## config.mk

```make
export PLATFORM = asap7
export DESIGN_NAME = dpwm_duty_capture
export DESIGN_NICKNAME = d
export VERILOG_FILES = /design/src/rtl/dpwm_duty_capture.sv
export SDC_FILE = /design/constraint.sdc
export NUM_CORES = 1
export LEC_CHECK = 0
export ABC_AREA = 1
export ABC_CLOCK_PERIOD_IN_PS = 330
export BUFFER_PORTS_ARGS = -buffer_cell BUFx4_ASAP7_75t_R
export CORE_ASPECT_RATIO = 1.1
export CORE_MARGIN = 1.2
export CORE_UTILIZATION = 35
export CORNER = TC
export DETAILED_ROUTE_END_ITERATION = 12
export GPL_TIMING_DRIVEN = 0
export SETUP_SLACK_MARGIN = 20.0
export SYNTH_ARGS = -nofsm -noshare
export SYNTH_HDL_FRONTEND = slang
export SYNTH_SLANG_ARGS = --single-unit
```

## constraint.sdc

```tcl
# times in ps, capacitances in fF
create_clock -name clk -period 330 [get_ports clk]
set_clock_uncertainty 20 [all_clocks]
set_input_delay 66 -clock clk [delete_from_list [all_inputs] [get_ports clk]]
set_output_delay 66 -clock clk [all_outputs]
set_load 2 [all_outputs]
```

## src/rtl/dpwm_duty_capture.sv

```systemverilog
// Receive end of the DPWM path: measures high time and period of pwm_in_i in clk cycles,
// publishes them once per PWM period, and raises stuck flags when rising edges stop.
module dpwm_duty_capture #(
  parameter int CNT_W   = 8,
  parameter int TIMEOUT = 200
) (
  input  logic             clk,
  input  logic             rst,
  input  logic             en_i,
  input  logic             pwm_in_i,
  output logic [CNT_W-1:0] high_cnt_o,
  output logic [CNT_W-1:0] period_cnt_o,
  output logic             valid_o,
  output logic             stuck_high_o,
  output logic             stuck_low_o
);

  localparam logic [2:0] IDLE      = 3'd0;
  localparam logic [2:0] WAIT_LOW  = 3'd1;
  localparam logic [2:0] WAIT_RISE = 3'd2;
  localparam logic [2:0] MEAS      = 3'd3;
  localparam logic [2:0] STUCK     = 3'd4;

  localparam logic [CNT_W-1:0] ONE     = CNT_W'(1);
  localparam logic [CNT_W-1:0] TMO_LIM = CNT_W'(TIMEOUT);

  logic             s1_q, s2_q, s3_q;
  logic [1:0]       fill_q;
  logic [2:0]       state_q, state_d;
  logic [CNT_W-1:0] per_q, per_d;
  logic [CNT_W-1:0] hi_q, hi_d;
  logic [CNT_W-1:0] tmo_q, tmo_d;
  logic [CNT_W-1:0] high_cnt_q, high_cnt_d;
  logic [CNT_W-1:0] period_cnt_q, period_cnt_d;
  logic             valid_q, valid_d;
  logic             rise;
  logic [CNT_W-1:0] tmo_inc;
  logic             tmo_hit;

  // Stage 0: synchronizer and history flop. fill_q marks when s2 holds a genuine
  // sample after reset, so a pwm_in_i that is high at reset release is not read as low.
  always_ff @(posedge clk or posedge rst) begin
    if (rst) begin
      s1_q   <= 1'b0;
      s2_q   <= 1'b0;
      s3_q   <= 1'b0;
      fill_q <= 2'b00;
    end else begin
      s1_q   <= pwm_in_i;
      s2_q   <= s1_q;
      s3_q   <= s2_q;
      fill_q <= {fill_q[0], 1'b1};
    end
  end

  assign rise    = s2_q & ~s3_q;
  assign tmo_inc = tmo_q + ONE;
  assign tmo_hit = (tmo_inc == TMO_LIM);

  always_comb begin
    state_d      = state_q;
    per_d        = per_q;
    hi_d         = hi_q;
    tmo_d        = tmo_q;
    high_cnt_d   = high_cnt_q;
    period_cnt_d = period_cnt_q;
    valid_d      = 1'b0;
    if (!en_i) begin
      state_d = IDLE;
      per_d   = '0;
      hi_d    = '0;
      tmo_d   = '0;
    end else begin
      case (state_q)
        IDLE: begin
          state_d = WAIT_LOW;
          per_d   = '0;
          hi_d    = '0;
          tmo_d   = '0;
        end
        WAIT_LOW: begin
          tmo_d = tmo_inc;
          if (tmo_hit)                  state_d = STUCK;
          else if (!s2_q && fill_q[1])  state_d = WAIT_RISE;
        end
        WAIT_RISE: begin
          if (rise) begin
            state_d = MEAS;
            per_d   = ONE;
            hi_d    = ONE;
            tmo_d   = '0;
          end else begin
            tmo_d = tmo_inc;
            if (tmo_hit) state_d = STUCK;
          end
        end
        MEAS: begin
          // A rise coinciding with the timeout is a period of exactly TIMEOUT: publish it.
          if (rise) begin
            high_cnt_d   = hi_q;
            period_cnt_d = per_q;
            valid_d      = 1'b1;
            per_d        = ONE;
            hi_d         = ONE;
            tmo_d        = '0;
          end else begin
            per_d = per_q + ONE;
            hi_d  = hi_q + CNT_W'(s2_q);
            tmo_d = tmo_inc;
            if (tmo_hit) state_d = STUCK;
          end
        end
        STUCK: begin
          if (rise) begin
            state_d = MEAS;
            per_d   = ONE;
            hi_d    = ONE;
            tmo_d   = '0;
          end
        end
        default: state_d = IDLE;
      endcase
    end
  end

  // Stage 1: measurement state and published outputs
  always_ff @(posedge clk or posedge rst) begin
    if (rst) begin
      state_q      <= IDLE;
      per_q        <= '0;
      hi_q         <= '0;
      tmo_q        <= '0;
      high_cnt_q   <= '0;
      period_cnt_q <= '0;
      valid_q      <= 1'b0;
    end else begin
      state_q      <= state_d;
      per_q        <= per_d;
      hi_q         <= hi_d;
      tmo_q        <= tmo_d;
      high_cnt_q   <= high_cnt_d;
      period_cnt_q <= period_cnt_d;
      valid_q      <= valid_d;
    end
  end

  assign high_cnt_o   = high_cnt_q;
  assign period_cnt_o = period_cnt_q;
  assign valid_o      = valid_q;
  // Flags follow the synchronized level directly while stuck, and drop as soon as STUCK is left.
  assign stuck_high_o = (state_q == STUCK) &  s2_q;
  assign stuck_low_o  = (state_q == STUCK) & ~s2_q;

endmodule

```

==> results.md, run 1 <==
- Post-Route WL: 636 um
- Seq/Total Area, Yosys: 46.98%
- Worst vdd ir: 4.747 mV
- Reg2reg path depth: 7
- Largest family of logic cells by synthesized area: simple AND/OR/NAND/NOR gates
- # setup viols final: 0
- Post-route ant nets: 0
- Initial DRC count: 42
- Chip height: 13.55 um
- First-pass GRT wire length: 1087 um
- Worst R2R Start: state_q[0]
- Count of state elements after synthesis: 49
- FF-to-FF setup slack: 32 ps
- Area grow syn2layout: 23.05%
- Total negative setup slack: 0 ps
- Area share of the largest cell type after synthesis: 46.98%
- Vias per cell: 5.606
- Commonest non-fill, non-tap cell in the layout: TIEHIx1
- Req. time, crit path: 244 ps
- Pleak: 34.81 nW
- Chip width: 12.53 um
- Die Area: 169.8 um2
- Syn_area_per_cell: 0.1470 um2
- Power density over cell area: 12130 nW/um2
- Initial Util: 36.45%
- H-Tree Depth: 2
- Compound-Gate Fraction of Synth Area: 18.44%
- WP data arrival: 214 ps
- Hold crit path type: in -> async
- Mapped cell area: 39.54 um2
- XOR/XNOR Fraction of Synth Area: 6.490%
- Pin count of the biggest net entering global routing: 20
- Layout net count: 362
- Antenna diodes: 0
- First-pass DRT Iterations: 4
- Yosys cell types: 32
- Grt total ovfl: 0
- Clock Tree Root: BUFx4
- Core footprint: 108.5 um2
- Share of cells above drive strength 1: 25.07%
- Max-cap violations: 0
- CP Max Fanout: 6
- CP Launch Point: state_q[2]
- Port Buf Inserts: 21
- Num CTS Buffers: 5
- Number of global-route vias before repair: 2376
- Top-Level Pins: 23
- Std-Cell Rows: 40
- TritonCTS clock tree: done
- Drt wl/cell: 1.449 um
- Final setup margin: 30.30 ps
- Worst setup SP type: flip-flop
- Most frequent cells in the layout: TIEHIx1, DFFASRHQNx1, INVx1
- Simple-Gate Fraction of Synth Area: 19.87%
- RSZ-0062 raised after global routing: no
- Worst-margin pin slew: 71.71 ps
- Pins Over Slew Limit: 0
- Via count: 2461
- Clock latency on the worst-skew pair: 57 ps
- Setup crit end kind: primary output
- Synth area leaders: DFFASRHQNx1, NOR2x1, XOR2x2
- RR Endpoint: high_cnt_o[3]
- DP Wirelength: 489 um
- CTS sink count: 49
- Fmax: 3337 MHz
- Total Routing Usage GR: 4.821%
- Final Hold Viols: 0
- Worst Setup Path Type: reg -> out
- Pre-CTS setup slack: 20.14 ps
- Clock-pin slew on the worst setup and hold paths: 25 ps
- Adder and majority cell fraction of the synthesized area: 0%
- Min Clock Period, post-route: 299.7 ps
- Max clock buf depth: 2
- Rel. slew slack: 77.59%
- Syn. warnings: 1
- Gate Count Post-Synth: 269
- Outcome: finished, final reports clean
- Area leader, netlist: DFFASRHQNx1
- Fin crit share: 90.82%
- GP Congestion: 0.5194
- Post-route DRC violation count: 0
synth_stat cells:
library cell and n:
BUFx12f 1, AND2x4 1, AND3x4 1, OA21x2 4, AND4x1 1, NAND3x1 6
DFFASRHQNx1 49, BUFx2 4, OAI22x1 13, AND2x2 4, XOR2x2 13, OR3x1 4
NOR2x1 34, BUFx6f 1, AO21x1 21, AND3x1 8, NOR2x2 1, OAI21x1 14
AO32x1 2, AO22x1 1, INVx2 4, BUFx3 3, NAND2x1 13, TIEHIx1 1
AOI21x1 9, INVx1 46, XNOR2x2 3, OR3x2 1, AO21x2 1, NAND2x2 3
NOR3x1 1, OR2x2 1
per-stage QoR:
step | cells | hold slack (ps) | utilization [%] | total power (W) | area, um2
2_1_floorplan | 318 | 26.63 | - | 0.0004069 | 41.68
3_3_place_gp | 419 | 26.96 | 42.55 | 0.0004677 | 46.16
3_5_place_dp | 421 | 27.53 | 43.02 | 0.0004709 | 46.67
4_1_cts | 434 | 5.530 | 44.41 | 0.0005922 | 48.17
5_1_grt | 439 | 4.265 | 44.85 | 0.0006132 | 48.65
6_report | 439 | 5.845 | 44.85 | 0.0005900 | 48.65
layer usage:
layer | vias to the layer above | global-route usage [%] | routed length (um) | share of wire, %
M1 | 980 | - | - | -
M2 | 1402 | 10.25 | 246 | 39
M3 | 65 | 10.52 | 340 | 53
M4 | 14 | 1.469 | 35 | 5.5
M5 | 0 | 1.118 | 12 | 1.9
M6 | 0 | 0 | 0 | 0
M7 | - | 0 | 0 | 0
cell families (layout without fill, tap and decap cells):
kind of cell,count (synthesis),count (layout)
other cells,1,50
compound gates,65,65
flops,49,49
xor+xnor,16,16
buf+inv,59,100
simple gates,79,79
registers in the layout, indices dropped and copies added, names as in the netlist, 2 cells and up:
register	flops
hi_q	8
per_q	8
high_cnt_o	8
period_cnt_o	8
fill_q	2
tmo_q	8
state_q	3
worst max-delay path, stage by stage (launching register included):
cell,delay (ps)
DFFASRHQNx1,80
INVx2,25
AND3x1,31
BUFx4f,20
worst max-delay path by stage:
stage | to | slack (ps) | cells after the start
floorplan | per_q[6] | 35 | 7
global placement | hi_q[6] | 21 | 7
detailed placement | hi_q[6] | 20 | 7
CTS | stuck_low_o | 21 | 3
global route | stuck_low_o | 21 | 3
finish | stuck_low_o | 30 | 3
timing repair:
action                     4_1_cts  5_1_grt
pin swaps                        0        3
setup buffers                    4        5
gates resized for setup          1        3
hold buffers                     1        0
cloned                           0        0
hold endpoints to repair         1        0
setup endpoints to repair        5        5
report_power, final:
group	total, W	leakage, nW	switching (W)	internal (W)
logic	0.000268	25.7	0.000134	0.000133
clock network	0.000115	1.38	0.0000543	0.0000604
registers	0.000208	7.75	0.0000290	0.000179
area by class of cell:
class | instances | area [um2]
plain buffers | 9 | 0.9623
clock buffers | 8 | 1.064
fillers | 578 | 59.82
inverters | 50 | 2.289
multi-input cells | 160 | 17.71
flip-flops and latches | 49 | 18.57
well taps | 80 | 2.333
tie cells | 50 | 2.187
repair buffers | 33 | 3.528
Power figures use the tool's default switching activity.
==> run 2: changes to the inputs <==
--- a/config.mk
+++ b/config.mk
@@ -5,16 +5,15 @@
 export SDC_FILE = /design/constraint.sdc
 export NUM_CORES = 1
 export LEC_CHECK = 0
-export ABC_AREA = 1
 export ABC_CLOCK_PERIOD_IN_PS = 330
 export BUFFER_PORTS_ARGS = -buffer_cell BUFx4_ASAP7_75t_R
-export CORE_ASPECT_RATIO = 1.1
 export CORE_MARGIN = 1.2
 export CORE_UTILIZATION = 35
 export CORNER = TC
 export DETAILED_ROUTE_END_ITERATION = 12
 export GPL_TIMING_DRIVEN = 0
 export SETUP_SLACK_MARGIN = 20.0
+export SLEW_MARGIN = 10
 export SYNTH_ARGS = -nofsm -noshare
 export SYNTH_HDL_FRONTEND = slang
 export SYNTH_SLANG_ARGS = --single-unit
==> run 2 against run 1 <==
  * Register-to-register slack lost 6 ps
  * Worst setup slack lost 6.3 ps
  * Die area shrank 7.2%
  * Final cell count shrank 7.7%
  * Sequential cell count is the same
  * Sequential power shrank 5%
  * Critical endpoint unchanged
  * Combinational power shrank 11%
  * Worst hold slack gained 4.7 ps
  * Utilization is essentially flat
==> results.md, run 2 <==
- Outcome: finished, final reports clean
- Clock-pin slew on the worst setup and hold paths: 51 ps (+25 ps)
- Most frequent cells in the layout: TIEHIx1, DFFASRHQNx1, INVx1
- Final Hold Viols: 0 (unchanged)
- GP Congestion: 0.5403 (+4.0%)
- Min Clock Period, post-route: 306.0 ps (+6.308 ps)
- WP data arrival: 220 ps (+6 ps)
- WP buf/inv: 3 (+1)
- Synth top cells by count: DFFASRHQNx1, INVx1, OAI21x1, NAND2x1, OA21x2
- Synth area leaders: DFFASRHQNx1, OAI21x1, OA21x2
- Worst setup SP type: flip-flop
- Top-Level Pins: 23 (unchanged)
- Num CTS Buffers: 5 (unchanged)
- Reg2reg path depth: 8 (+1)
- Post-route DRC violation count: 0 (unchanged)
- Count leader, synth: DFFASRHQNx1
- Pin count of the biggest net entering global routing: 23 (+15%)
- Max-cap violations: 0 (unchanged)
- Number of global-route vias before repair: 2277 (-4.2%)
- Area share of the largest cell type after synthesis: 51.47% (+4.5 points)
- Final Core Density: 44.80% (-0.048 points)
- Core footprint: 100.9 um2 (-7.0%)
- CP Max Fanout: 4 (-2)
- Final-layout fill cell count: 544 (-5.9%)
- Family with the most delay on the worst path: flip-flops
- Total negative setup slack: 0 ps (unchanged)
- Hold crit path type: in -> async
- Area leader, netlist: DFFASRHQNx1
- Chip width: 12.55 um (+0.15%)
- Antenna diodes: 0 (unchanged)
- Total Routing Usage GR: 5.065% (+0.24 points)
- Fmax: 3268 MHz (-2.1%)
- Drt wl/cell: 1.563 um (+7.9%)
- Yosys cell types: 30 (-6.3%)
- Syn. warnings: 1 (unchanged)
- Flop pwr share: 37.7% (+2.5 points)
- # setup viols final: 0 (unchanged)
- Crit-path cells: BUFx6f, BUFx3, AND4x1, BUFx4f
- Post-route ant nets: 0 (unchanged)
- Worst-margin pin slew: 63.96 ps (-7.756 ps)
- Critical-path top delay cell: DFFASRHQNx1
- Switching Fraction: 36.97% (+0.081 points)
- H-Tree Depth: 2 (unchanged)
- Share of cells above drive strength 1: 35.65% (+11 points)
- Vias per cell: 5.970 (+6.5%)
- Combinational power share: 45.8% (+0.4 points)
- Post-Route WL: 633 um (-0.47%)
- DP Wirelength: 445.3 um (-8.9%)
- NetSw: 0.0001930 W (-11%)
- Initial DRC count: 61 (+45%)
- Fin crit share: 92.73% (+1.9 points)
- Req. time, crit path: 244 ps (about the same)
- Setup crit end kind: primary output
- Worst Setup Path Type: reg -> out
- Clock latency on the worst-skew pair: 61 ps (+3 ps)
- First-pass DRT Iterations: 3 (-1)
- Clock Tree Root: BUFx2
- TritonCTS clock tree: done
- Power density over cell area: 11550 nW/um2 (-4.7%)
- Max clock buf depth: 2 (unchanged)
- Worst path max stage delay: 68 ps (-12 ps)
- Commonest non-fill, non-tap cell in the layout: TIEHIx1
- Syn_area_per_cell: 0.1516 um2 (+3.1%)
- Gate Count Post-Synth: 238 (-12%)
- Grt total ovfl: 0 (unchanged)
- Rel. slew slack: 80.01% (+2.4 points)
- Post-synthesis async set-or-reset flop share: 100.0% (unchanged)
- Port Buf Inserts: 22 (+4.8%)
- First-pass GRT wire length: 1072 um (-1.4%)
- Worst vdd ir: 3.962 mV (-17%)
- Worst path depth: 4 (+1)
- CTS sink count: 49 (unchanged)
- Count of state elements after synthesis: 49 (unchanged)
- Seq/Total Area, Yosys: 51.47% (+4.5 points)
- Chip height: 12.55 um (-7.3%)
- Mapped cell area: 36.09 um2 (-8.7%)
- Initial Util: 35.77% (-0.68 points)
- Via count: 2418 (-1.7%)
- Std-Cell Rows: 37 (-7.5%)
- RSZ-0062 raised after global routing: yes
- Pins Over Slew Limit: 0 (unchanged)
- Clock power share: 16.6% (-2.8 points)
- Die Area: 157.6 um2 (-7.2%)
- Most used DFF post-synth: DFFASRHQNx1
- Layout net count: 334 (-7.7%)
- Area grow syn2layout: 25.25%
- Internal: 0.0003290 W (-12%)
- Pleak: 33.59 nW (-3.5%)
==> run 2: changes by cell type after synthesis, moves of 8 or more <==
cell | before | now
INVx1 | 46 | 31
OA211x2 | 0 | 16
AOI21x1 | 9 | 1
XOR2x2 | 13 | 1
NOR2x1 | 34 | 0
OR3x1 | 4 | 13
OA21x2 | 4 | 19
OAI22x1 | 13 | 0
AO21x1 | 21 | 11
==> run 2: logic make-up after synthesis <==
kind of cell,Yosys count,synth area share [%]
XOR/XNOR,2,0.8889
flip-flops,49,51.47
other,1,0.1212
AND/OR/NAND/NOR,69,17.74
AO/OA/AOI/OAI,73,22.67
buffers and inverters,44,7.111
==> run 2: layout make-up <==
cell class                 count  area (um2)  share of cell area, %
buffer                        13       1.268                  2.806
clock buffer                   5      0.3645                 0.8065
clock inverter                 3      0.5249                  1.161
inverter                      31       1.371                  3.032
multi-input combinational    144       14.97                  33.13
sequential                    49       18.57                  41.10
tap                           74       2.158                  4.774
tie                           50       2.187                  4.839
timing repair buffer          36       3.776                  8.355
==> run 2: metrics by stage <==
| stage | power, W | hold slack [ps] | area, um2 | setup WS [ps] | instances |
|---|---|---|---|---|---|
| floorplan | 0.0003557 | 26.63 | 38.23 | 41.43 | 287 |
| global placement | 0.0004208 | 26.97 | 42.63 | 24.42 | 383 |
| detailed placement | 0.0004237 | 27.45 | 43.14 | 25.43 | 385 |
| CTS | 0.0005246 | 7.753 | 44.96 | 17.68 | 403 |
| global route | 0.0005442 | 5.139 | 45.20 | 15.07 | 405 |
| finish | 0.0005221 | 10.57 | 45.20 | 23.99 | 405 |
==> run 2: metal layers <==
layer	share of wire [%]	routed length [um]	track usage, %
M2	41	261	11.33
M3	50	318	10.36
M4	5.7	36	1.523
M5	2.7	17	1.442
M6	0	0	0
M7	0	0	0
==> run 2: final timing paths <==
check | startpoint | end | slack, ps
max in group asynchronous | rst | high_cnt_o[0] | 182
min | rst | s1_q | 11
min in group clk | pwm_in_i | s1_q | 18
max reg2reg | state_q[0] | tmo_q[3] | 26
min reg2reg | fill_q[0] | fill_q[1] | 24
max | state_q[1] | stuck_low_o | 24
==> run 2: repair_timing <==
item                                   4_1_cts  5_1_grt
pin swaps                                    0        4
setup endpoints to repair                    2       21
hold buffers                                 3        0
resized for setup                            3        4
endpoints found under the hold margin       12        0
setup buffers                                7        2
==> run 2: worst reg2reg max path, delay by kind of cell (launching register included) <==
| family | cells | stage delay (ps) |
|---|---|---|
| AOI/OAI and AO/OA | 1 | 26 |
| xor gates and xnor gates | 1 | 37 |
| buffers and inverters | 3 | 69 |
| DFF | 1 | 70 |
| and+or+nand+nor | 3 | 68 |
==> run 2: power by group through the flow <==
stage	clock (W)	combinational [W]	sequential (W)
CTS	0.0000891	0.000238	0.000198
finish	0.0000864	0.000239	0.000197
global placement	0	0.000216	0.000204
floorplan	0	0.000154	0.000202
detailed placement	0	0.000219	0.000205
global route	0.0000937	0.000252	0.000199
